--- config.mk ---
export PLATFORM = ihp-sg13g2
export DESIGN_NAME = vtc_prog
export DESIGN_NICKNAME = d
export VERILOG_FILES = /design/src/rtl/vtc_prog.sv
export SDC_FILE = /design/constraint.sdc
export NUM_CORES = 1
export LEC_CHECK = 0
export ABC_CLOCK_PERIOD_IN_PS = 7200
export BUFFER_PORTS_ARGS = -buffer_cell sg13g2_buf_2
export CAP_MARGIN = 20
export CORE_MARGIN = 25
export CORE_UTILIZATION = 30
export CTS_CLUSTER_SIZE = 5
export DETAILED_ROUTE_END_ITERATION = 10
export PLACE_DENSITY = 0.47
export SYNTH_ARGS = -nofsm -noshare
export SYNTH_HDL_FRONTEND = slang
export SYNTH_SLANG_ARGS = --single-unit
--- constraint.sdc ---
create_clock -name i_clk -period 7.2 [get_ports i_clk]
set_input_delay 1.08 -clock i_clk [delete_from_list [all_inputs] [get_ports i_clk]]
set_output_delay 1.08 -clock i_clk [all_outputs]
set_load 0.01 [all_outputs]
--- src/rtl/vtc_prog.sv ---
// Programmable video timing controller with double-buffered timing set.
// New timing is accepted into a pending set and applied only at frame wrap.
module vtc_prog #(
  parameter int COUNTER_WIDTH = 12,
  parameter int DEF_H_ACTIVE = 640,
  parameter int DEF_H_FP = 16,
  parameter int DEF_H_SYNC = 96,
  parameter int DEF_H_BP = 48,
  parameter int DEF_V_ACTIVE = 480,
  parameter int DEF_V_FP = 10,
  parameter int DEF_V_SYNC = 2,
  parameter int DEF_V_BP = 33,
  parameter bit DEF_HS_POL = 1'b1,
  parameter bit DEF_VS_POL = 1'b1
) (
  input  logic                     i_clk,
  input  logic                     i_rstn,
  input  logic                     i_en,
  input  logic                     i_cfg_load,
  input  logic [COUNTER_WIDTH-1:0] i_cfg_h_active,
  input  logic [COUNTER_WIDTH-1:0] i_cfg_h_fp,
  input  logic [COUNTER_WIDTH-1:0] i_cfg_h_sync,
  input  logic [COUNTER_WIDTH-1:0] i_cfg_h_bp,
  input  logic [COUNTER_WIDTH-1:0] i_cfg_v_active,
  input  logic [COUNTER_WIDTH-1:0] i_cfg_v_fp,
  input  logic [COUNTER_WIDTH-1:0] i_cfg_v_sync,
  input  logic [COUNTER_WIDTH-1:0] i_cfg_v_bp,
  input  logic                     i_cfg_hs_pol,
  input  logic                     i_cfg_vs_pol,
  output logic                     o_hsync,
  output logic                     o_vsync,
  output logic                     o_active,
  output logic                     o_sof,
  output logic                     o_eol,
  output logic [COUNTER_WIDTH-1:0] o_counterX,
  output logic [COUNTER_WIDTH-1:0] o_counterY,
  output logic                     o_cfg_pending,
  output logic                     o_cfg_rej
);

  localparam int CW = COUNTER_WIDTH;
  localparam int TW = CW + 2;
  localparam logic [TW-1:0] LIM = TW'(1) << CW;

  typedef struct packed {
    logic [CW-1:0] ha;
    logic [CW-1:0] hf;
    logic [CW-1:0] hs;
    logic [CW-1:0] hb;
    logic [CW-1:0] va;
    logic [CW-1:0] vf;
    logic [CW-1:0] vs;
    logic [CW-1:0] vb;
    logic          hp;
    logic          vp;
  } cfg_t;

  localparam cfg_t DEF_CFG = '{
    ha: CW'(DEF_H_ACTIVE),
    hf: CW'(DEF_H_FP),
    hs: CW'(DEF_H_SYNC),
    hb: CW'(DEF_H_BP),
    va: CW'(DEF_V_ACTIVE),
    vf: CW'(DEF_V_FP),
    vs: CW'(DEF_V_SYNC),
    vb: CW'(DEF_V_BP),
    hp: DEF_HS_POL,
    vp: DEF_VS_POL
  };

  function automatic logic [TW-1:0] ext(input logic [CW-1:0] v);
    return {2'b00, v};
  endfunction

  cfg_t          act;
  cfg_t          pnd;
  cfg_t          ld_cfg;
  logic          pend;
  logic [CW-1:0] cnt_x;
  logic [CW-1:0] cnt_y;

  logic [TW-1:0] htot;
  logic [TW-1:0] vtot;
  logic [TW-1:0] ld_htot;
  logic [TW-1:0] ld_vtot;
  logic [TW-1:0] hs_lo;
  logic [TW-1:0] hs_hi;
  logic [TW-1:0] vs_lo;
  logic [TW-1:0] vs_hi;
  logic          x_last;
  logic          y_last;
  logic          wrap;
  logic          ld_bad;
  logic          ld_ok;
  logic          in_hs;
  logic          in_vs;
  logic          act_d;
  logic          sof_d;
  logic          eol_d;

  always_comb begin
    ld_cfg = '{
      ha: i_cfg_h_active,
      hf: i_cfg_h_fp,
      hs: i_cfg_h_sync,
      hb: i_cfg_h_bp,
      va: i_cfg_v_active,
      vf: i_cfg_v_fp,
      vs: i_cfg_v_sync,
      vb: i_cfg_v_bp,
      hp: i_cfg_hs_pol,
      vp: i_cfg_vs_pol
    };
    htot = ext(act.ha) + ext(act.hf)
         + ext(act.hs) + ext(act.hb);
    vtot = ext(act.va) + ext(act.vf)
         + ext(act.vs) + ext(act.vb);
    ld_htot = ext(ld_cfg.ha) + ext(ld_cfg.hf)
            + ext(ld_cfg.hs) + ext(ld_cfg.hb);
    ld_vtot = ext(ld_cfg.va) + ext(ld_cfg.vf)
            + ext(ld_cfg.vs) + ext(ld_cfg.vb);
    ld_bad = (ld_cfg.ha == '0) || (ld_cfg.va == '0)
          || (ld_cfg.hs == '0) || (ld_cfg.vs == '0)
          || (ld_htot > LIM) || (ld_vtot > LIM);
    ld_ok  = i_cfg_load && !ld_bad;
    x_last = ext(cnt_x) == (htot - TW'(1));
    y_last = ext(cnt_y) == (vtot - TW'(1));
    wrap   = i_en && x_last && y_last;
    hs_lo  = ext(act.ha) + ext(act.hf);
    hs_hi  = hs_lo + ext(act.hs);
    vs_lo  = ext(act.va) + ext(act.vf);
    vs_hi  = vs_lo + ext(act.vs);
    in_hs  = (ext(cnt_x) >= hs_lo) && (ext(cnt_x) < hs_hi);
    in_vs  = (ext(cnt_y) >= vs_lo) && (ext(cnt_y) < vs_hi);
    act_d  = (cnt_x < act.ha) && (cnt_y < act.va);
    sof_d  = (cnt_x == '0) && (cnt_y == '0);
    eol_d  = (cnt_x == act.ha - CW'(1)) && (cnt_y < act.va);
  end

  always_ff @(posedge i_clk) begin
    if (!i_rstn) begin
      act           <= DEF_CFG;
      pnd           <= DEF_CFG;
      pend          <= 1'b0;
      cnt_x         <= '0;
      cnt_y         <= '0;
      o_hsync       <= ~DEF_HS_POL;
      o_vsync       <= ~DEF_VS_POL;
      o_active      <= 1'b0;
      o_sof         <= 1'b0;
      o_eol         <= 1'b0;
      o_counterX    <= '0;
      o_counterY    <= '0;
      o_cfg_pending <= 1'b0;
      o_cfg_rej     <= 1'b0;
    end else begin
      o_cfg_rej <= i_cfg_load && ld_bad;
      o_sof     <= i_en && sof_d;
      o_eol     <= i_en && eol_d;
      // wrap consumes the old pending set before a coincident load refills it
      if (wrap && pend) begin
        act  <= pnd;
        pend <= 1'b0;
      end
      if (ld_ok) begin
        pnd  <= ld_cfg;
        pend <= 1'b1;
      end
      o_cfg_pending <= ld_ok || (pend && !wrap);
      if (i_en) begin
        o_hsync    <= act.hp ? in_hs : ~in_hs;
        o_vsync    <= act.vp ? in_vs : ~in_vs;
        o_active   <= act_d;
        o_counterX <= cnt_x;
        o_counterY <= cnt_y;
        if (x_last) begin
          cnt_x <= '0;
          cnt_y <= y_last ? '0 : cnt_y + CW'(1);
        end else begin
          cnt_x <= cnt_x + CW'(1);
        end
      end
    end
  end

endmodule

Word-level counts from Yosys, hierarchy flattened
Index checks and enable logic that the tools add are counted.

operators by class
  $add $sub $neg = 17
  $lt $le $gt $ge = 8
  multiplexer cells = 6
  bitwise logic cells = 2
  reduce and logical (&&, ||, !) cells = 29
  equal/unequal tests = 3

operators by type and width
  kind                                                                     number
  12-bit logical NOT                                                       6
  13-bit by 12-bit adder with 14-bit output                                4
  14-bit by 12-bit adder with 14-bit output                                4
  12-bit by 12-bit adder with 13-bit output                                4
  12-bit by 14-bit equality test with 1-bit output                         2
  14-bit by 13-bit > comparator with 1-bit output (second input constant)  2
  12-bit by 14-bit less-than comparator with 1-bit output                  2
  14-bit by 1-bit subtractor with 14-bit output (second input constant)    2
  12-bit by 13-bit greater-or-equal comparator with 1-bit output           2
  12-bit by 1-bit adder with 12-bit output (second input constant)         2
  12-bit less-than comparator                                              2
  12-bit two-way mux                                                       2
  1-bit logical AND                                                        13
  12-bit equality test                                                     1
  12-bit by 1-bit subtractor with 12-bit output (second input constant)    1
  1-bit logical OR                                                         6
  1-bit two-way mux                                                        4
  1-bit logical NOT                                                        2
  1-bit NOT                                                                2
  2-bit AND reduction                                                      1
  2-bit nonzero test                                                       1

word-level totals
  register bits = 252
  word-level logic and storage cells = 97
  input port bits = 102
  output and inout bits = 31

Longest topological paths before layout
Gate-level depths: netlist (run 1).

  depth after elaboration = 10
  depth in mapped cells = 31
  mapped depth without buffers = 18

Least setup slack after synthesis (run 1)
Ideal clock, no wire load.

  path type = input to register
  start = input i_cfg_v_fp[1]
  end = register pnd[95] (netlist name)
  setup time = 0.131 ns
  required time = 7.069 ns
  stages = 25
  slack = 3.198 ns
  data arrival time = 3.871 ns
  path buffers = 7
  cells stage by stage = buf_4 > xnor2_1 > xnor2_1 > xor2_1 > mux2_1 > a21oi_1 > o21ai_1 > nand3_1 > buf_4 > a221oi_1 > nor2_1 > or4_1 > buf_4 > and3_1 > buf_2 > nor3_1 > a22oi_1 > a221oi_1 > a221oi_1 > nor3_2 > buf_4 > buf_8 > buf_8 > nand2b_1 > nand3_1

between the ends
  cells in the longest elaborated chain, start to end = 7

RTL lines
  what                                             RTL line  text
  from (decl)                                      25        input logic [COUNTER_WIDTH-1:0] i_cfg_v_fp,
  12-bit by 12-bit adder with 13-bit output        120       ld_vtot = ext(ld_cfg.va) + ext(ld_cfg.vf)
  13-bit by 12-bit adder with 14-bit output        121       + ext(ld_cfg.vs) + ext(ld_cfg.vb);
  14-bit by 12-bit adder with 14-bit output        121
  14-bit by 13-bit > comparator with 1-bit output  124       || (ld_htot > LIM) || (ld_vtot > LIM);
  1-bit logical OR                                 124
  1-bit logical NOT                                125       ld_ok = i_cfg_load && !ld_bad;
  1-bit logical AND                                125
  to (signal assigned)                             166       pnd <= ld_cfg;
  to (decl)                                        76        cfg_t pnd;

No other way between the ends.
A chain may end at the register's enable or synchronous reset.

Worst setup path after layout (run 1)
  start = register act[87] (netlist name)
  end = register act[48] (netlist name)

between the ends
  cells in the longest elaborated chain, start to end = 8

RTL lines
  what                                              RTL line  text
  from (decl)                                       75        cfg_t act;
  from (signal assigned)                            162       act <= pnd;
  12-bit by 12-bit adder with 13-bit output         114       htot = ext(act.ha) + ext(act.hf)
  13-bit by 12-bit adder with 14-bit output         115       + ext(act.hs) + ext(act.hb);
  14-bit by 12-bit adder with 14-bit output         115
  14-bit by 1-bit subtractor with 14-bit output     126       x_last = ext(cnt_x) == (htot - TW'(1));
  12-bit by 14-bit equality test with 1-bit output  126
  1-bit logical AND (2 in a row)                    128       wrap = i_en && x_last && y_last;
  1-bit logical AND                                 161       if (wrap && pend) begin

No other way between the ends.

==> reports/metrics.cfg, run 1 <==
[clock_tree]
insertion_delay_ps=290
numCtsBuffers=60
clock_sinks=252
clockRootBuffer=buf_16
postCtsSetupBuffers=0
clk_pin_slew_ps=20
tritoncts=done
clockBufferDepth=3
ctsResizeCount=0
cts_hold_buf=0
htreeDepth=3

[final_layout]
drive_gt1_share_pct=6.53
stdcell_area_um2=45700
fin_nets=3559
antenna_cells=0
syn2layout_area_growth_pct=7.38
fill_cells=9585

[global_routing]
grt_max_degree=9
grtUsageTotal_pct=6.72
grt_pass1_vias=21800
grt_pass1_wl_um=146000
overflow=0
antenna_found_initial=0

[yosys]
ys_ff_latch=252
synthCells=3262
synth_top_area_cell=dfrbpq_1
syn-cell-area_um2=42600
ys_top_cells_by_area=dfrbpq_1 29%, xnor2_1 7.5%, nand2_1 5.7%
yosysMostFrequentCell=nand2_1
yosysWarnings=1
ys_types=38
synth_common_cells=335 x nand2_1, 288 x buf_1, 282 x nor2_1
synthFlopType=dfrbpq_1
synth.top_cell.area_share_pct=29.0
synth.avg_cell_area_um2=13.0
yosysSeqAreaShare_pct=29.0

[timing]
grt_setup_unrepaired=false
fanout_violations=0
finalCritPeriodShare_pct=78.7
relSlewSlack_pct=68.2
final-max-slew-violation-count=0
fin_skew_ps=12.4
finalHoldViolations=0
period_needed_ps=5670
setup_violations=0
tightestPinTransition_ps=798
final.setup.tns_ps=0
max_freq_ghz=0.176

[min_path]
hp-class=flip-flop to flip-flop

[floorplanning]
initial_core_util_pct=30.3
core_area_um2=141000
row_count=99
nWellTaps=0
die_y_um=427
die_area_um2=182000
ios=133
die_w_um=427

[setup_path]
critPathKind=flip-flop to flip-flop
start_kind=flip-flop
setup.worst_path.end_class=flip-flop
worstPathArrival_ps=5840
required_ps=7370
critical_path_peak_fanout=8

[placed_design]
place.gp.congestion=0.497
hpwl_um=79500
dpl_cell_area_um2=42700
port_buffers=132

[drt]
drt-initial-drc-count=887
drcViolationCount=0
via_count=21000
ant_nets=0
drt-wirelength-per-cell_um=27.9
wl_um=96500
drtPass1Iterations=5
viasPerCell=6.06

[pwr]
power.density_nw_per_um2=90.2
vdd_drop_max_mv=2.04
p_leak_nw=6080

[run_status]
status=complete, no violations

[job]
maxCapViolCount=0

per-layer routing:
metal	wire length [um]	GRT usage [%]	vias up
Metal1	-	-	11300
Metal2	46100	14.4	9453
Metal3	48800	12.5	233
Metal4	1490	0.0273	8
Metal5	24	0	-
final timing paths:
check	startpoint	end	slack [ps]	cells past startpoint
setup / recovery	act[87]	act[48]	1530	24
hold / removal	o_counterY[3]	o_counterY[3]	300	2
setup reg to reg	act[87]	act[48]	1530	24
hold reg to reg	o_counterY[3]	o_counterY[3]	300	2
sequential cells by signal (all words and copies together), names as in the netlist:
signal	count
o_vsync	1
o_counterX	12
act	98
cnt_x	12
o_sof	1
o_hsync	1
pnd	98
o_cfg_rej	1
o_active	1
o_cfg_pending	1
cnt_y	12
pend	1
o_eol	1
o_counterY	12
placed cells by master, fill, tap and decap left out, drive strengths merged, types with 68 or more instances in the layout:
cell type / n
a21oi: 267
a221oi: 84
and2: 170
buf: 370
dfrbpq: 252
inv: 111
mux2: 126
nand2: 340
nand2b: 167
nand3: 93
nor2: 285
nor3: 87
nor4: 68
o21ai: 187
tiehi: 252
xnor2: 220
cell families after synthesis:
family / count (synthesis) / synth area share (%)
other: 1 / 0.0171
and+or+nand+nor: 1448 / 30.2
DFF: 252 / 29.0
muxes: 126 / 5.37
buffers and inverters: 533 / 11.1
xor gates and xnor gates: 266 / 9.07
AOI/OAI and AO/OA: 636 / 15.3
worst max-delay path: stages, from the launching register on:
cell and delay [ps]:
dfrbpq_1 200, buf_1 160, a22oi_1 280, o21ai_1 120, a221oi_1 490, xnor2_1 270, a221oi_1 140, or3_1 240
a221oi_1 290, buf_1 220, buf_1 150, o21ai_1 100, a221oi_1 420, or3_1 200, o21ai_1 80, nor4_2 190
a22oi_1 90, a22oi_1 150, and4_1 290, nand2_2 80, nor2_2 360, buf_1 280, buf_1 270, buf_1 240
mux2_1 200
metrics by stage:
step	instances	power, mW	hold slack, ps	setup slack (ps)	utilization (%)
after CTS	3461	4.14	304	1520	32.5
after global placement	3395	2.26	291	1710	30.4
after global routing	3461	4.25	313	994	32.5
final	3461	4.12	298	1530	32.5
after floorplan	3513	2.20	278	3200	-
after detailed placement	3395	2.27	296	1540	30.4
power breakdown:
part / switching, mW / internal [mW] / total (mW)
logic: 0.235 / 0.141 / 0.377
registers: 0.00177 / 1.87 / 1.88
clock network: 0.545 / 1.32 / 1.87
area by class of cell:
type	count	area, um^2	share of cell area (%)
Multi-Input combinational cell	2476	25500	55.8
Sequential cell	252	12300	27.0
Tie cell	252	1830	4.00
Timing Repair Buffer	304	2450	5.36
Clock buffer	66	2970	6.50
Inverter	111	604	1.32
Power figures use the tool's default switching activity.
==> inputs of run 2 (changes only) <==
--- a/config.mk
+++ b/config.mk
@@ -5,14 +5,15 @@
 export SDC_FILE = /design/constraint.sdc
 export NUM_CORES = 1
 export LEC_CHECK = 0
-export ABC_CLOCK_PERIOD_IN_PS = 7200
+export ABC_AREA = 1
+export ABC_CLOCK_PERIOD_IN_PS = 4800
 export BUFFER_PORTS_ARGS = -buffer_cell sg13g2_buf_2
 export CAP_MARGIN = 20
 export CORE_MARGIN = 25
 export CORE_UTILIZATION = 30
 export CTS_CLUSTER_SIZE = 5
 export DETAILED_ROUTE_END_ITERATION = 10
-export PLACE_DENSITY = 0.47
+export PLACE_DENSITY = 0.49
 export SYNTH_ARGS = -nofsm -noshare
 export SYNTH_HDL_FRONTEND = slang
 export SYNTH_SLANG_ARGS = --single-unit
==> constraint.sdc (replaced) <==
create_clock -name i_clk -period 4.8 [get_ports i_clk]
set_input_delay 0.72 -clock i_clk [delete_from_list [all_inputs] [get_ports i_clk]]
set_output_delay 0.72 -clock i_clk [all_outputs]
set_load 0.01 [all_outputs]
==> reports/metrics.cfg, run 2 <==
[clock_tree]
clk_pin_slew_ps=20  ; about the same
insertion_delay_ps=290  ; about the same
numCtsBuffers=60  ; unchanged
clock_sinks=252  ; unchanged
clockRootBuffer=buf_16
cts_hold_buf=0  ; unchanged
htreeDepth=3  ; unchanged
ctsResizeCount=0  ; unchanged
postCtsSetupBuffers=0  ; unchanged
tritoncts=done
clockBufferDepth=3  ; unchanged

[setup_path]
setup.worst_path.end_class=flip-flop
crit_buf_inv=4  ; -2
crit_family=simple AND/OR/NAND/NOR gates
r2r_slack_ps=830  ; -710 ps
start_kind=flip-flop
crit_path_top_delay_cell=dfrbpq_1
worstPathArrival_ps=4150  ; -1690 ps
rr_startpoint=act[38]
critical_path_peak_fanout=8  ; unchanged
critPathMaxStageDelay_ps=240  ; -250 ps
cpMostUsedCell=nand2_2
rr_endpoint=act[60]
critPathKind=flip-flop to flip-flop
required_ps=4980  ; -2390 ps
reg2regPathDepth=33  ; +38%

[floorplanning]
initial_core_util_pct=30.2  ; -0.081 points
nWellTaps=0  ; unchanged
die_w_um=396  ; -7.3%
die_area_um2=156000  ; -14%
die_y_um=396  ; -7.3%
ios=133  ; unchanged
core_area_um2=119000  ; -16%
row_count=91  ; -8.1%

[timing]
relSlewSlack_pct=82.6  ; +14 points
tightestPinTransition_ps=436  ; -361 ps
final-max-slew-violation-count=0  ; unchanged
max_freq_ghz=0.252  ; +43%
period_needed_ps=3970  ; -1690 ps
finalCritPeriodShare_pct=82.8  ; +4.1 points
final.setup.tns_ps=0  ; unchanged
fin_skew_ps=7.74  ; -4.62 ps
grt_setup_unrepaired=false
fanout_violations=0  ; unchanged
worst_slack_ps=827  ; -706 ps
finalHoldViolations=0  ; unchanged
setup_violations=0  ; unchanged

[yosys]
yosysWarnings=1  ; unchanged
syn-cell-area_um2=35800  ; -16%
ys_types=37  ; -2.6%
ys_ff_latch=252  ; unchanged
synth_top_area_cell=dfrbpq_1
yosysMostFrequentCell=nand2_1
synthFlopType=dfrbpq_1
ys_top_cells_by_area=dfrbpq_1 34%, nand2_1 14%, xnor2_1 6.5%
synth.top_cell.area_share_pct=34.5  ; +5.5 points
synth_common_cells=714 x nand2_1, 340 x inv_1, 299 x nor2_1
yosysSeqAreaShare_pct=34.5  ; +5.5 points
synthCells=2944  ; -9.7%
synth.avg_cell_area_um2=12.2  ; -6.7%

[drt]
wl_metal2_um=37800  ; -18%
via_count=18100  ; -14%
drcViolationCount=0  ; unchanged
routed-wl-metal4_um=583  ; -61%
drt-wirelength-per-cell_um=23.6  ; -15%
drtPass1Iterations=5  ; unchanged
route.metal3.wl_um=41900  ; -14%
ant_nets=0  ; unchanged
wl_um=80200  ; -17%
drt-initial-drc-count=648  ; -27%
viasPerCell=5.31  ; -12%

[min_path]
hold_end=o_counterY[0]
hold_start=o_counterY[0]
hp-class=flip-flop to flip-flop
min_path_cells=2  ; unchanged

[global_routing]
grt_pass1_wl_um=122000  ; -16%
grt_max_degree=9  ; unchanged
overflow=0  ; unchanged
grt_pass1_vias=19100  ; -12%
grtUsageTotal_pct=6.65  ; -0.068 points
antenna_found_initial=1  ; +1

[placed_design]
hpwl_um=67500  ; -15%
port_buffers=132  ; unchanged
pre_cts_ws_ps=630  ; -914 ps
dpl_cell_area_um2=38300  ; -10%
place_inst=3335  ; -1.8%
place.gp.congestion=0.508  ; +2.2%

[final_layout]
stdcell_area_um2=41200  ; -9.8%
final_common_cell=nand2_1
final-instance-count-excl-fill=3401  ; -1.7%
top_regs=act: 98 flops, pnd: 98 flops
final_cell_mix=714 x nand2_1, 340 x inv_1, 299 x nor2_1
drive_gt1_share_pct=9.67  ; +3.1 points
antenna_cells=0  ; unchanged
syn2layout_area_growth_pct=15.1
fin_nets=3499  ; -1.7%

[pwr]
vdd_drop_max_mv=6.92  ; +240%
p_leak_nw=4960  ; -19%
power.density_nw_per_um2=154  ; +70%

[job]
maxCapViolCount=0  ; unchanged

[run_status]
status=complete, no violations

-- run 2: cell type report --
class,instances,area (um^2)
clock buffer,66,2970
fill,8176,77500
inverter,345,1890
multi-input combinational,2184,19800
sequential,252,12300
tie,252,1830
timing repair buffer,302,2450
-- run 2: how the worst max path moves through the flow --
stage	start	endpoint	cells after the start
after floorplan	i_cfg_h_fp[2]	pnd[67]	28
after global routing	act[38]	act[59]	33
after detailed placement	i_cfg_h_fp[2]	pnd[83]	32
after global placement	i_cfg_h_fp[1]	pnd[26]	31
after CTS	act[38]	act[11]	33
final	act[38]	act[60]	33
-- run 2: cell families (layout without fill, tap and decap cells) --
kind of cell	count (synthesis)	count (layout)	share of synthesized area [%]
flip-flops	252	252	34.5
AND/OR/NAND/NOR	1753	1753	41.1
AO/OA/AOI/OAI	250	250	6.67
other	1	252	0.0203
buffers and inverters	507	713	10.4
XOR/XNOR	181	181	7.33
-- run 2: tightest hold or removal path: stages (launching register included) --
cell,delay (ps)
dfrbpq_1,170
inv_1,30
a21oi_1,50
-- run 2: power breakdown --
group,internal [mW],total (mW),switching (mW)
sequential,2.90,2.92,0.0251
combinational,0.241,0.618,0.377
clock,1.98,2.80,0.815
total,5.11,6.34,1.22
-- run 2: through the flow --
step | total power [mW] | util [%] | hold WS [ps]
after floorplan | 3.39 | - | 286
after global placement | 3.56 | 32.2 | 283
after detailed placement | 3.56 | 32.2 | 280
after CTS | 6.38 | 34.7 | 287
after global routing | 6.56 | 34.7 | 314
final | 6.34 | 34.7 | 283
-- run 2: routing by layer --
metal | track usage (%) | part of all wire, %
Metal3 | 12.9 | 52
Metal4 | 0.0215 | 0.73
Metal2 | 13.6 | 47
Metal5 | 0 | 0
==> inputs of run 3 (changes only) <==
--- a/config.mk
+++ b/config.mk
@@ -6,14 +6,14 @@
 export NUM_CORES = 1
 export LEC_CHECK = 0
 export ABC_AREA = 1
-export ABC_CLOCK_PERIOD_IN_PS = 4800
+export ABC_CLOCK_PERIOD_IN_PS = 3700
 export BUFFER_PORTS_ARGS = -buffer_cell sg13g2_buf_2
 export CAP_MARGIN = 20
 export CORE_MARGIN = 25
 export CORE_UTILIZATION = 30
 export CTS_CLUSTER_SIZE = 5
 export DETAILED_ROUTE_END_ITERATION = 10
-export PLACE_DENSITY = 0.49
+export PLACE_DENSITY = 0.47
 export SYNTH_ARGS = -nofsm -noshare
 export SYNTH_HDL_FRONTEND = slang
 export SYNTH_SLANG_ARGS = --single-unit
==> constraint.sdc (replaced) <==
create_clock -name i_clk -period 3.7 [get_ports i_clk]
set_input_delay 0.555 -clock i_clk [delete_from_list [all_inputs] [get_ports i_clk]]
set_output_delay 0.555 -clock i_clk [all_outputs]
set_load 0.01 [all_outputs]
==> reports/metrics.cfg, run 3 (synthesized netlist as in run 2, its figures left out) <==
[global_routing]
grt_max_degree=9  ; unchanged
grtUsageTotal_pct=6.81  ; +0.16 points
antenna_found_initial=0  ; -1
grt_pass1_wl_um=125000  ; +2.3%
grt_pass1_vias=19300  ; +1.4%
overflow=0  ; unchanged

[setup_path]
cpMostUsedCell=nand2_2
crit_path_top_delay_cell=dfrbpq_2
worstPathArrival_ps=3650  ; -500 ps
critical_path_peak_fanout=8  ; unchanged
reg2regPathDepth=36  ; +9.1%
critPathMaxStageDelay_ps=200  ; -40 ps
required_ps=3870  ; -1110 ps
setup.worst_path.end_class=flip-flop
critPathKind=flip-flop to flip-flop
start_kind=flip-flop

[drt]
via_count=18400  ; +1.9%
route.metal3.wl_um=43300  ; +3.4%
wl_metal2_um=38300  ; +1.3%
drt-wirelength-per-cell_um=23.3  ; -1.2%
drt-initial-drc-count=653  ; +0.77%
wl_um=82100  ; +2.3%
routed-wl-metal4_um=510  ; -13%
top_layer=Metal4
viasPerCell=5.22  ; -1.6%
ant_nets=0  ; unchanged
drtPass1Iterations=4  ; -1
drcViolationCount=0  ; unchanged

[pwr]
p_leak_nw=4880  ; -1.4%
p_sw_share_pct=19.3  ; +0.10 points
vdd_drop_max_mv=12.6  ; +82%
power.density_nw_per_um2=192  ; +25%
clockPowerShare_pct=44.1  ; about the same
p_int_mw=6.65  ; +30%
p_comb_share_pct=9.9  ; about the same
p_switching_mw=1.59  ; +31%
seqPwrFrac_pct=46.0  ; about the same

[timing]
fin_skew_ps=7.30  ; -0.439 ps
fanout_violations=0  ; unchanged
finalCritPeriodShare_pct=94.0  ; +11 points
finalHoldViolations=0  ; unchanged
tightestPinTransition_ps=445  ; +8.90 ps
relSlewSlack_pct=82.2  ; -0.35 points
final.setup.tns_ps=0  ; unchanged
setup_violations=0  ; unchanged
max_freq_ghz=0.287  ; +14%
grt_setup_unrepaired=true
period_needed_ps=3480  ; -494 ps
final-max-slew-violation-count=0  ; unchanged
worst_slack_ps=221  ; -606 ps

[floorplanning]
nWellTaps=0  ; unchanged
die_w_um=396  ; unchanged
die_y_um=396  ; unchanged
die_area_um2=156000  ; unchanged
row_count=91  ; unchanged
core_area_um2=119000  ; unchanged
ios=133  ; unchanged
initial_core_util_pct=30.2  ; unchanged

[job]
maxCapViolCount=0  ; unchanged

[clock_tree]
clk_pin_slew_ps=20  ; about the same
tritoncts=done
clockBufferDepth=3  ; unchanged
clockRootBuffer=buf_16
htreeDepth=3  ; unchanged
insertion_delay_ps=290  ; about the same
numCtsBuffers=60  ; unchanged
cts_hold_buf=0  ; unchanged
clock_sinks=252  ; unchanged

[final_layout]
multi_input_area_um2=19900  ; +0.67%
fill_cells=8070  ; -1.3%
antenna_cells=0  ; unchanged
top_regs=act: 98 flops, pnd: 98 flops
fin_nets=3619  ; +3.4%
final-instance-count-excl-fill=3521  ; +3.5%
syn2layout_area_growth_pct=20.1
final_cell_mix=689 x nand2_1, 340 x inv_1, 294 x nor2_1
drive_gt1_share_pct=12.8  ; +3.1 points
stdcell_area_um2=43000  ; +4.3%
seqCellArea_um2=12400  ; about the same
final_common_cell=nand2_1

[placed_design]
place_inst=3417  ; +2.5%
pre_cts_ws_ps=-26.8  ; -657 ps
place.gp.congestion=0.505  ; -0.53%
port_buffers=132  ; unchanged
dpl_cell_area_um2=39500  ; +3.3%
hpwl_um=68900  ; +2.0%

[run_status]
status=complete, no violations

[min_path]
min_path_cells=2  ; unchanged
hp-class=flip-flop to flip-flop

run 3: cell types whose count changed in the layout (fill, tap and decap cells not counted), moves of 21 or more:
cell,delta
buf_1,+37
buf_2,+29
buf_4,+21
buf_8,+32
nand2_1,-25
nand2_2,+25
run 3: worst paths after layout:
path                 startpoint             to  slack, ps
setup / recovery        act[74]        act[33]        220
hold / removal    o_counterY[2]  o_counterY[2]        290
setup reg to reg        act[74]        act[33]        220
hold reg to reg   o_counterY[2]  o_counterY[2]        290
run 3: area by class of cell:
| class | instances | share of cell area [%] |
|---|---|---|
| Clock buffer | 66 | 6.91 |
| Tie cell | 252 | 4.25 |
| Sequential cell | 252 | 28.7 |
| Inverter | 345 | 4.40 |
| Timing Repair Buffer | 422 | 9.49 |
| Multi-Input combinational cell | 2184 | 46.2 |
run 3: what timing repair did:
action,in CTS,in global routing
setup buffers,0,38
resized for setup,0,47
setup endpoints to repair,0,169
run 3: metrics by stage:
| step | hold WS (ps) | utilization [%] | power [mW] |
|---|---|---|---|
| after detailed placement | 283 | 33.3 | 4.64 |
| after CTS | 290 | 35.8 | 8.30 |
| after floorplan | 286 | - | 4.40 |
| after global placement | 281 | 33.3 | 4.64 |
| final | 287 | 36.2 | 8.25 |
| after global routing | 316 | 36.2 | 8.54 |
run 3: power by group through the flow:
| stage | registers, mW | logic, mW | clock network, mW |
|---|---|---|---|
| CTS | 3.79 | 0.825 | 3.68 |
| global route | 3.80 | 0.932 | 3.81 |
| finish | 3.79 | 0.818 | 3.64 |
| global placement | 3.82 | 0.821 | 0 |
| floorplan | 3.81 | 0.590 | 0 |
| detailed placement | 3.82 | 0.821 | 0 |
run 3: per-layer routing:
layer | track usage [%] | vias to the layer above
Metal2 | 13.9 | 7876
Metal3 | 13.3 | 70
Metal1 | - | 10400
Metal4 | 0 | 0
Metal5 | 0 | -
run 3: worst max-delay path: cells and delay by family, from the launching register on:
kind	cells	cell delay, ps
AOI/OAI and AO/OA	2	250
xor gates and xnor gates	3	430
buffers and inverters	8	830
DFF	1	200
and+or+nand+nor	23	1650
